<file path="config.mk">
export PLATFORM = ihp-sg13g2
export DESIGN_NAME = n_bit_adder_flags
export DESIGN_NICKNAME = d
export VERILOG_FILES = /design/src/rtl/n_bit_adder_flags.sv
export SDC_FILE = /design/constraint.sdc
export NUM_CORES = 1
export LEC_CHECK = 0
export ABC_CLOCK_PERIOD_IN_PS = 1440
export BUFFER_PORTS_ARGS = -buffer_cell sg13g2_buf_4
export CAP_MARGIN = 20
export CORE_AREA = 20 20 83 86
export CTS_CLUSTER_DIAMETER = 150
export CTS_CLUSTER_SIZE = 8
export DETAILED_ROUTE_END_ITERATION = 10
export DIE_AREA = 0 0 103 106
export GPL_ROUTABILITY_DRIVEN = 1
export PLACE_DENSITY = 0.52
export SLEW_MARGIN = 20
export SYNTH_ARGS = -nofsm -noshare
export SYNTH_HDL_FRONTEND = slang
export SYNTH_SLANG_ARGS = --single-unit
</file>
<file path="constraint.sdc">
create_clock -name clk -period 1.44 [get_ports clk]
set_clock_uncertainty 0.2 [all_clocks]
set_input_delay 0.288 -clock clk [delete_from_list [all_inputs] [get_ports clk]]
set_output_delay 0.288 -clock clk [all_outputs]
set_load 0.03 [all_outputs]
</file>
<file path="src/rtl/n_bit_adder_flags.sv">
// Registered N-bit ripple-carry adder with {N,Z,C,V} status flags.
// Operands are captured on an in_valid clock edge, and the result is valid one cycle later.
module n_bit_adder_flags #(
    parameter int N = 4
) (
    input  logic         clk,
    input  logic         rst_n,
    input  logic         in_valid,
    input  logic [N-1:0] a,
    input  logic [N-1:0] b,
    output logic [N-1:0] r,
    output logic [3:0]   f,
    output logic         out_valid
);

    logic [N:0]   carry;
    logic [N-1:0] sum_next;
    logic [3:0]   flags_next;

    logic [N-1:0] r_reg;
    logic [3:0]   f_reg;
    logic         out_valid_reg;

    assign carry[0] = 1'b0;

    generate
        for (genvar gi = 0; gi < N; gi++) begin : g_full_adder
            assign sum_next[gi]  = a[gi] ^ b[gi] ^ carry[gi];
            assign carry[gi+1]   = (a[gi] & b[gi]) | (carry[gi] & (a[gi] ^ b[gi]));
        end
    endgenerate

    // Signed overflow occurs when the carry into the MSB differs from the carry out of it.
    always_comb begin
        flags_next    = 4'b0000;
        flags_next[3] = sum_next[N-1];
        flags_next[2] = (sum_next == '0);
        flags_next[1] = carry[N];
        flags_next[0] = carry[N] ^ carry[N-1];
    end

    always_ff @(posedge clk or negedge rst_n) begin
        if (!rst_n) begin
            r_reg         <= '0;
            f_reg         <= 4'b0000;
            out_valid_reg <= 1'b0;
        end else begin
            out_valid_reg <= in_valid;
            if (in_valid) begin
                r_reg <= sum_next;
                f_reg <= flags_next;
            end
        end
    end

    assign r         = r_reg;
    assign f         = f_reg;
    assign out_valid = out_valid_reg;

endmodule

</file>
==> impl_results.md, run 1 <==
- Syn Nets: 60
- Slew Viols, Final: 0
- IO Port Bufs: 19
- Tap Count: 0
- Post-Layout Cell Count: 70
- Most frequently used flop master after synthesis: dfrbpq_1
- Pint: 453 µW
- Die X-Extent: 103 µm
- Hold WC Path Type: flip-flop to flip-flop
- Class of the most critical setup path: primary input to flip-flop
- Clk sinks: 8
- Core area: 3770 µm²
- Drt first pass iters: 2
- Routability Congestion: about 0.5
- Post-DP HPWL: 1410 µm
- H-tree depth: 1
- Vias post-DR: 378
- Arrival @ worst endpoint: 1.08 ns
- Yosys warning count: 1
- Setup crit start: b[0]
- CTS Buf Count: 3
- Syn avg cell area: ~17 µm²
- Commonest non-fill, non-tap cell in the layout: buf_4
- Clock Path Buffers: 2
- Initial DRC count: 9
- Sequential area share after synthesis: 46.6%
- Largest net degree at the start of global routing: 9
- Cell Area, Synth: 842 µm²
- Syn-to-layout area delta: 34.3%
- Routed length per instance: around 23 µm
- Initial antenna violation count: 0
- Synth area leader: dfrbpq_1
- Placed Instances: 67
- Worst-path fanout max: 5
- I/O pins: 20
- Layout cell share with drive strength beyond 1: a little over a third
- Vias in the first global route: 407
- Setup crit start kind: primary input
- Synth Register Bits: 8
- Resized Gates After CTS: 0
- Seq pwr share: 58.8%
- Syn Inst Count: 49
- R2R depth: 2
- R2R Path Start: f[2]$_DFFE_PN0P_
- Min Hold Slack: 0.0953 ns
- Hold buffer count at CTS: 0
- Clock share of power: 14.4%
- Design area: 1130 µm²
- Remaining DRCs: 0
- RR Endpoint: f[2]$_DFFE_PN0P_
- Status: complete, no violations
- Max reg flops: 4
- CTS Root Cell: buf_2
- Total gr overflow: 0
- Row Count: 16
- Post-synth top area share: 46.6%
- Pleak: 0.171 µW
- Total global-route track usage: 2.18%
- Max Fclk: between 800 and 900 MHz
- Final Cycle Share: 86.7%
- CP endpoint: f[3]$_DFFE_PN0P_
- Final setup fails: 0
- Max cap viols: 0
- Maximum VDD drop: 2.15 mV
- Average vias per placed instance: 5.40
- Worst Path Required: 1.27 ns
- Min Tclk post-route: 1.25 ns
- CTS tree: done
- Max-fanout violation count: 0
- Post-CTS setup buffers: 0
- Die Span Y: 106 µm
- Commonest cells after routing, fill and taps aside: 19 x buf_4, 8 x dfrbpq_1, 6 x o21ai_1, 6 x xnor2_1, 5 x a21oi_1
- Reg-to-reg slack, setup: 0.82 ns
- P_sw: 134 µW
- Final TNS setup: 0 ns
- Crit. End Element: flip-flop
- Die area: 10900 µm²
- Post-DRT Antenna Nets: 0
- Slew margin rel.: 91.2%
- Unrepaired setup endpoints after global routing: false
- Worst-Skew Late Latency: 0.14 ns
- Final WL: 1600 µm
- Number of nets in the layout: 83
- Power share of the combinational group: approximately 27%
- Largest cells by area after synthesis: dfrbpq_1 47%, xnor2_1 10%, mux2_1 6.5%
- Actual slew at the worst max-slew pin: between 0.2 and 0.25 ns
- Synth cell types: 19
- Cell Pwr Density: 519 nW/µm²
- Placed inst area: 1100 µm²
- First-pass GRT wire length: approximately 2500 µm
- Antenna cells: 0
- Sw Share: 22.9%
- Clock Pin Slew Worst Setup and Hold Paths: roughly 0.040 ns
- Initial Utilization: 22.3%
- Final Hold Fails: 0
==> logic make-up after synthesis <==
family	Yosys count	synth area share [%]
AOI/OAI and AO/OA	13	15.1
xor gates and xnor gates	7	12.1
buffers and inverters	3	3.23
DFF	8	46.6
muxes	4	8.84
and+or+nand+nor	14	14.2
==> through the flow <==
stage / setup slack, ns / total power, µW / util [%]
6_report: 0.191 / 587 / 30.0
5_1_grt: 0.117 / 611 / 30.0
4_1_cts: 0.182 / 594 / 30.0
3_5_place_dp: 0.0238 / 509 / 29.2
3_3_place_gp: 0.0582 / 508 / 29.2
2_1_floorplan: 0.192 / 432 / -
==> power by group through the flow <==
stage / clock (µW) / sequential (µW) / combinational (µW)
global placement: 0 / 349 / 159
finish: 84.5 / 345 / 157
CTS: 87.7 / 346 / 161
global route: 93.1 / 348 / 170
floorplan: 0 / 376 / 56.2
detailed placement: 0 / 349 / 160
==> worst min path at each step <==
stage,from,end,depth (start not counted)
detailed placement,f[1]$_DFFE_PN0P_,f[1]$_DFFE_PN0P_,2
floorplan,in_valid,out_valid$_DFF_PN0_,0
global placement,f[2]$_DFFE_PN0P_,f[2]$_DFFE_PN0P_,2
CTS,f[1]$_DFFE_PN0P_,f[1]$_DFFE_PN0P_,2
global route,in_valid,f[0]$_DFFE_PN0P_,2
finish,f[1]$_DFFE_PN0P_,f[1]$_DFFE_PN0P_,2
==> cell type report <==
cell class	instances	area (µm²)
Timing Repair Buffer	20	283
Fill cell	264	2640
Sequential cell	8	392
Multi-Input combinational cell	38	423
Clock buffer	3	27.2
Inverter	1	5.44
==> layer usage <==
metal	vias up	routed length [µm]	track usage, %	share of wire, %
Metal5	-	0	0	0
Metal4	0	0	0	0
Metal3	0	881	4.21	55
Metal2	163	716	4.51	45
Metal1	215	-	-	-
==> cell usage after synthesis, types with 2 or more instances <==
master    instances
dfrbpq_1          8
o21ai_1           6
xnor2_1           6
a21oi_1           5
nor2_1            4
mux2_1            3
nand2_1           3
nand2b_1          2
or2_1             2
==> worst max-delay path, stage by stage <==
cell     delay, ns
buf_4         0.08
and3_1        0.15
a21oi_2       0.05
o21ai_1       0.20
xnor2_1       0.19
mux2_1        0.13
Note: power is estimated with default switching activity, not from simulation.
==> run 2, diff against run 1 <==
Settings changed: CELL_PAD_IN_SITES_DETAIL_PLACEMENT set to 1, CELL_PAD_IN_SITES_GLOBAL_PLACEMENT set to 1, PLACE_DENSITY 0.52 to 0.61.
==> run 2 against run 1 <==
Sequential power about the same. Routed wire length increased by 6.1%. Combinational power about the same. Largest cell class unchanged. Sequential cell count unchanged. Global-route usage increased by 0.28 points. Critical path depth unchanged. Non-clock buffer count increased by 1.
==> impl_results.md, run 2 (synthesis gave the netlist of run 1 again) <==
- Status: complete, no violations
- I/O pins: 20
- CP max stage cell: mux2_2
- Crit. End Element: flip-flop
- GRT Metal3 Usage: 3.92%
- Worst Path Buf+Inv: 1
- Final Cycle Share: 82.6%
- Worst-path fanout max: 5
- Drt first pass iters: 3
- Global route hottest layer: Metal2
- Final TNS setup: 0 ns
- Vias in the first global route: 439
- Pint: between 400 and 500 µW
- Routed length per instance: 23.9 µm
- Total gr overflow: 0
- CTS tree: done
- Die Span Y: 106 µm
- Worst-Skew Late Latency: around 0.15 ns
- Max-fanout violation count: 0
- Clock share of power: 14.9%
- Seq pwr share: 58.4%
- Largest net degree at the start of global routing: 9
- Setup crit start kind: primary input
- Worst Setup Slack, final: 0.251 ns
- Syn-to-layout area delta: 35.1%
- Setup crit start: b[0]
- CTS Buf Count: 3
- Area of the multi-input gates: 423 µm²
- Initial Utilization: 22.3%
- Power share of the combinational group: 26.7%
- Slew margin rel.: slightly above 90%
- Final WL: 1700 µm
- Worst Path Required: 1.27 ns
- Clock Path Buffers: 2
- Cell Pwr Density: 519 nW/µm²
- Layout cell share with drive strength beyond 1: 35.2%
- Die X-Extent: 103 µm
- Clk sinks: 8
- Unrepaired setup endpoints after global routing: false
- Pleak: 0.167 µW
- Die area: 10900 µm²
- Class of the most critical setup path: primary input to flip-flop
- Min Hold Slack: 0.0992 ns
- Max cap viols: 0
- Highest cell delay on the worst timing path: around 0.22 ns
- Final core occ: a little under a third
- Commonest non-fill, non-tap cell in the layout: buf_4
- Post-DRT Antenna Nets: 0
- H-tree depth: 1
- Total Power: 591 µW
- IO Port Bufs: 19
- Final Hold Fails: 0
- HP Start: f[2]$_DFFE_PN0P_
- Metal4 Use GR: 0%
- Max reg flops: 4
- Clock Pin Slew Worst Setup and Hold Paths: roughly 0.05 ns
- GRT Metal2 Usage: between 6 and 7%
- CP cell instances: buf_4 -> and3_1 -> a21oi_2 -> o21ai_1 -> mux2_2 -> a21oi_1
- Vias post-DR: 386
- Slew Viols, Final: 0
- Resized Gates After CTS: 0
- Arrival @ worst endpoint: ~1.0 ns
- Commonest cells after routing, fill and taps aside: 19 x buf_4, 8 x dfrbpq_1, 6 x o21ai_1, 6 x xnor2_1, 5 x a21oi_1
- Initial DRC count: 6
- P_sw: around 140 µW
- Fillers: 277
- Initial antenna violation count: 0
- Total global-route track usage: 2.46%
- Antenna cells: 0
- Row Count: 16
- Routability Congestion: 0.508
- Dpl ws: 0.0896 ns
- Maximum VDD drop: ~2.3 mV
- Post-DP HPWL: around 1400 µm
- Average vias per placed instance: 5.44
- Tap Count: 0
- Delay-heaviest family, CP: compound AO/OA/AOI/OAI gates
- Remaining DRCs: 0
- Hold buffer count at CTS: 0
- Final setup fails: 0
- Sw Share: 23.3%
- Number of nets in the layout: 84
- Post-CTS setup buffers: 0
- Min Tclk post-route: 1.19 ns
- R2R Path Start: f[0]$_DFFE_PN0P_
- Core area: 3770 µm²
- Storage element area: 392 µm²
- Actual slew at the worst max-slew pin: 0.177 ns
- CTS Root Cell: buf_2
- Hold WC Path Type: flip-flop to flip-flop
- First-pass GRT wire length: between 2000 and 3000 µm
- Max Fclk: 841 MHz
## run 2: changes by cell type in the layout (fill, tap and decap cells not counted)
cell / change
buf_1: +1
## run 2: path summary, 6_finish.rpt
path | cells after the start | end | slack (ns)
max | 6 | f[0]$_DFFE_PN0P_ | 0.25
min | 2 | f[2]$_DFFE_PN0P_ | 0.1
max reg2reg | 2 | f[0]$_DFFE_PN0P_ | 0.81
min reg2reg | 2 | f[2]$_DFFE_PN0P_ | 0.1
max in group asynchronous | 1 | r[1]$_DFFE_PN0P_ | 0.87
min in group asynchronous | 1 | f[0]$_DFFE_PN0P_ | 0.15
## run 2: area by class of cell
cell class / count / area share (%)
Inverter: 1 / 0.478
Sequential cell: 8 / 34.4
Multi-Input combinational cell: 38 / 37.2
Clock buffer: 3 / 2.39
Timing Repair Buffer: 21 / 25.5
## run 2: stage by stage
step | instances | area, µm²
2_1_floorplan | 49 | 842
3_3_place_gp | 68 | 1110
3_5_place_dp | 68 | 1110
4_1_cts | 71 | 1140
5_1_grt | 71 | 1140
6_report | 71 | 1140
## run 2: metal layers
| layer | vias to the layer above | wire length [µm] |
|---|---|---|
| Metal5 | - | 0 |
| Metal4 | 0 | 0 |
| Metal3 | 0 | 868 |
| Metal2 | 170 | 827 |
| Metal1 | 216 | - |
## run 2: worst min-delay path, stage by stage, from the launching register on
cell      delay, ns
dfrbpq_1       0.19
nand2b_1       0.04
o21ai_1        0.04
## run 2: power groups by stage
| stage | Combinational, µW | Clock (µW) | Sequential (µW) |
|---|---|---|---|
| 2_1_floorplan | 56.2 | 0 | 376 |
| 3_3_place_gp | 160 | 0 | 350 |
| 3_5_place_dp | 161 | 0 | 350 |
| 4_1_cts | 162 | 90.7 | 346 |
| 5_1_grt | 173 | 98.8 | 349 |
| 6_report | 158 | 88.0 | 345 |
==> run 3, diff against run 2 <==
Settings changed: ABC_CLOCK_PERIOD_IN_PS 1440 to 1220.
Clock period 1.44 ns to 1.22 ns, I/O delays scaled along.
==> run 3 against run 2 <==
First-iteration DRC count increased to 2.8 times the previous value. Clock-buffer cell count unchanged. Die area unchanged. Worst setup slack got worse by 0.17 ns. Critical endpoint unchanged. Critical path type unchanged.
==> impl_results.md, run 3 (synthesis gave the netlist of run 1 again) <==
- Delay-heaviest family, CP: compound AO/OA/AOI/OAI gates
- Total Power: 706 µW
- First-pass GRT wire length: 2980 µm
- Initial Utilization: 22.3%
- R2R Path Start: f[3]$_DFFE_PN0P_
- Dpl ws: -0.0766 ns
- Highest cell delay on the worst timing path: 0.23 ns
- Remaining DRCs: 0
- Crit. End Element: flip-flop
- WL Metal3: 862 µm
- Power share of the combinational group: 27.2%
- Wl on Metal2: between 900 and 1000 µm
- Largest net degree at the start of global routing: 9
- Initial DRC count: 17
- Vias in the first global route: ~470
- Unrepaired setup endpoints after global routing: false
- Hold buffer count at CTS: 0
- R2R depth: 1
- Antenna cells: 0
- Die X-Extent: 103 µm
- Max cap viols: 0
- Metal4 WL: 0 µm
- CTS tree: done
- Status: complete, no violations
- Die area: 10900 µm²
- Post-Layout Cell Count: 78
- Fillers: approximately 290
- Slew Viols, Final: 0
- Commonest non-fill, non-tap cell in the layout: buf_4
- Final WL: approximately 1800 µm
- Post-DRT Antenna Nets: 0
- Hold Path Stages: 1
- Cell Pwr Density: slightly below 600 nW/µm²
- Worst-Skew Late Latency: 0.15 ns
- Vias post-DR: 409
- Layout cell share with drive strength beyond 1: 33.3%
- Initial antenna violation count: 0
- Routed length per instance: 23.5 µm
- Die Span Y: approximately 110 µm
- Pint: 539 µW
- CP max stage cell: mux2_2
- Placed Instances: 75
- CTS Buf Count: 3
- H-tree depth: 1
- Sw Share: 23.6%
- Average vias per placed instance: 5.24
- Total gr overflow: 0
- Arrival @ worst endpoint: approximately 0.97 ns
- Max-fanout violation count: 0
- Clk sinks: 8
- Min Tclk post-route: roughly 1.1 ns
- P_sw: 167 µW
- Top sig layer: Metal3
- IO Port Bufs: 19
- I/O pins: 20
- Total global-route track usage: 2.63%
- Maximum VDD drop: 0.858 mV
- Final Hold Fails: 0
- Routability Congestion: 0.508
- Resized Gates After CTS: 0
- Clock share of power: roughly 15%
- Syn-to-layout area delta: 41.4%
- Actual slew at the worst max-slew pin: 0.195 ns
- Slew margin rel.: 92.2%
- Worst Path Required: approximately 1.1 ns
- Drt first pass iters: 2
- Setup crit start kind: primary input
- Reg-to-reg slack, setup: 0.59 ns
- Row Count: 16
- Levels on crit path: 6
- Pleak: approximately 0.16 µW
- Min Hold Slack: 0.00786 ns
- Final setup fails: 0
- Final Cycle Share: approximately 93%
- Number of nets in the layout: 91
- Tap Count: 0
- Worst Path Buf+Inv: 1
- Core area: around 3800 µm²
- Setup crit start: b[0]
- Worst Setup Slack, final: 0.0848 ns
- Clock Path Buffers: 2
- CP cell instances: buf_4 -> a21o_1 -> a21oi_2 -> o21ai_1 -> mux2_2 -> a21oi_1
- Worst-path fanout max: 3
- Seq pwr share: 57.8%
- Post-CTS setup buffers: 0
- Commonest cells after routing, fill and taps aside: 19 x buf_4, 8 x dfrbpq_1, 8 x buf_1
- Max reg flops: 4
- HP Start: in_valid
- Hold WC Path Type: primary input to flip-flop
- Final core occ: about a third
- CTS Root Cell: buf_2
- Max Fclk: 881 MHz
- Clock Pin Slew Worst Setup and Hold Paths: about 0.040 ns
- Class of the most critical setup path: primary input to flip-flop
## run 3: cell count changes in the layout (fill, tap and decap cells not counted), sizes merged
cell  delta
buf      +7
## run 3: metal layers
metal	vias up	GRT usage (%)
Metal3	0	4.15
Metal2	178	6.76
Metal4	0	0
Metal5	-	0
Metal1	231	-
## run 3: path summary, 6_finish.rpt
check | to
worst max-delay path | f[0]$_DFFE_PN0P_
worst min-delay path | out_valid$_DFF_PN0_
worst max register to register | f[3]$_DFFE_PN0P_
worst min register to register | f[2]$_DFFE_PN0P_
max in group asynchronous | r[2]$_DFFE_PN0P_
min in group asynchronous | r[0]$_DFFE_PN0P_
## run 3: through the flow
stage / setup TNS, ns / area (µm²)
floorplan: 0 / 842
global placement: -0.167 / 1160
detailed placement: -0.225 / 1160
CTS: 0 / 1190
global route: 0 / 1190
finish: 0 / 1190
## run 3: power groups by stage
stage          sequential, µW  clock, µW  combinational (µW)
6_report                  408        106                 192
5_1_grt                   412        119                 209
4_1_cts                   408        110                 197
3_5_place_dp              413          0                 196
3_3_place_gp              412          0                 194
2_1_floorplan             444          0                66.3
## run 3: layout make-up
cell class / instances / area (µm²) / area share [%]
multi-input combinational: 38 / 423 / 35.5
sequential: 8 / 392 / 32.9
timing repair buffer: 28 / 343 / 28.8
clock buffer: 3 / 27.2 / 2.29
inverter: 1 / 5.44 / 0.457
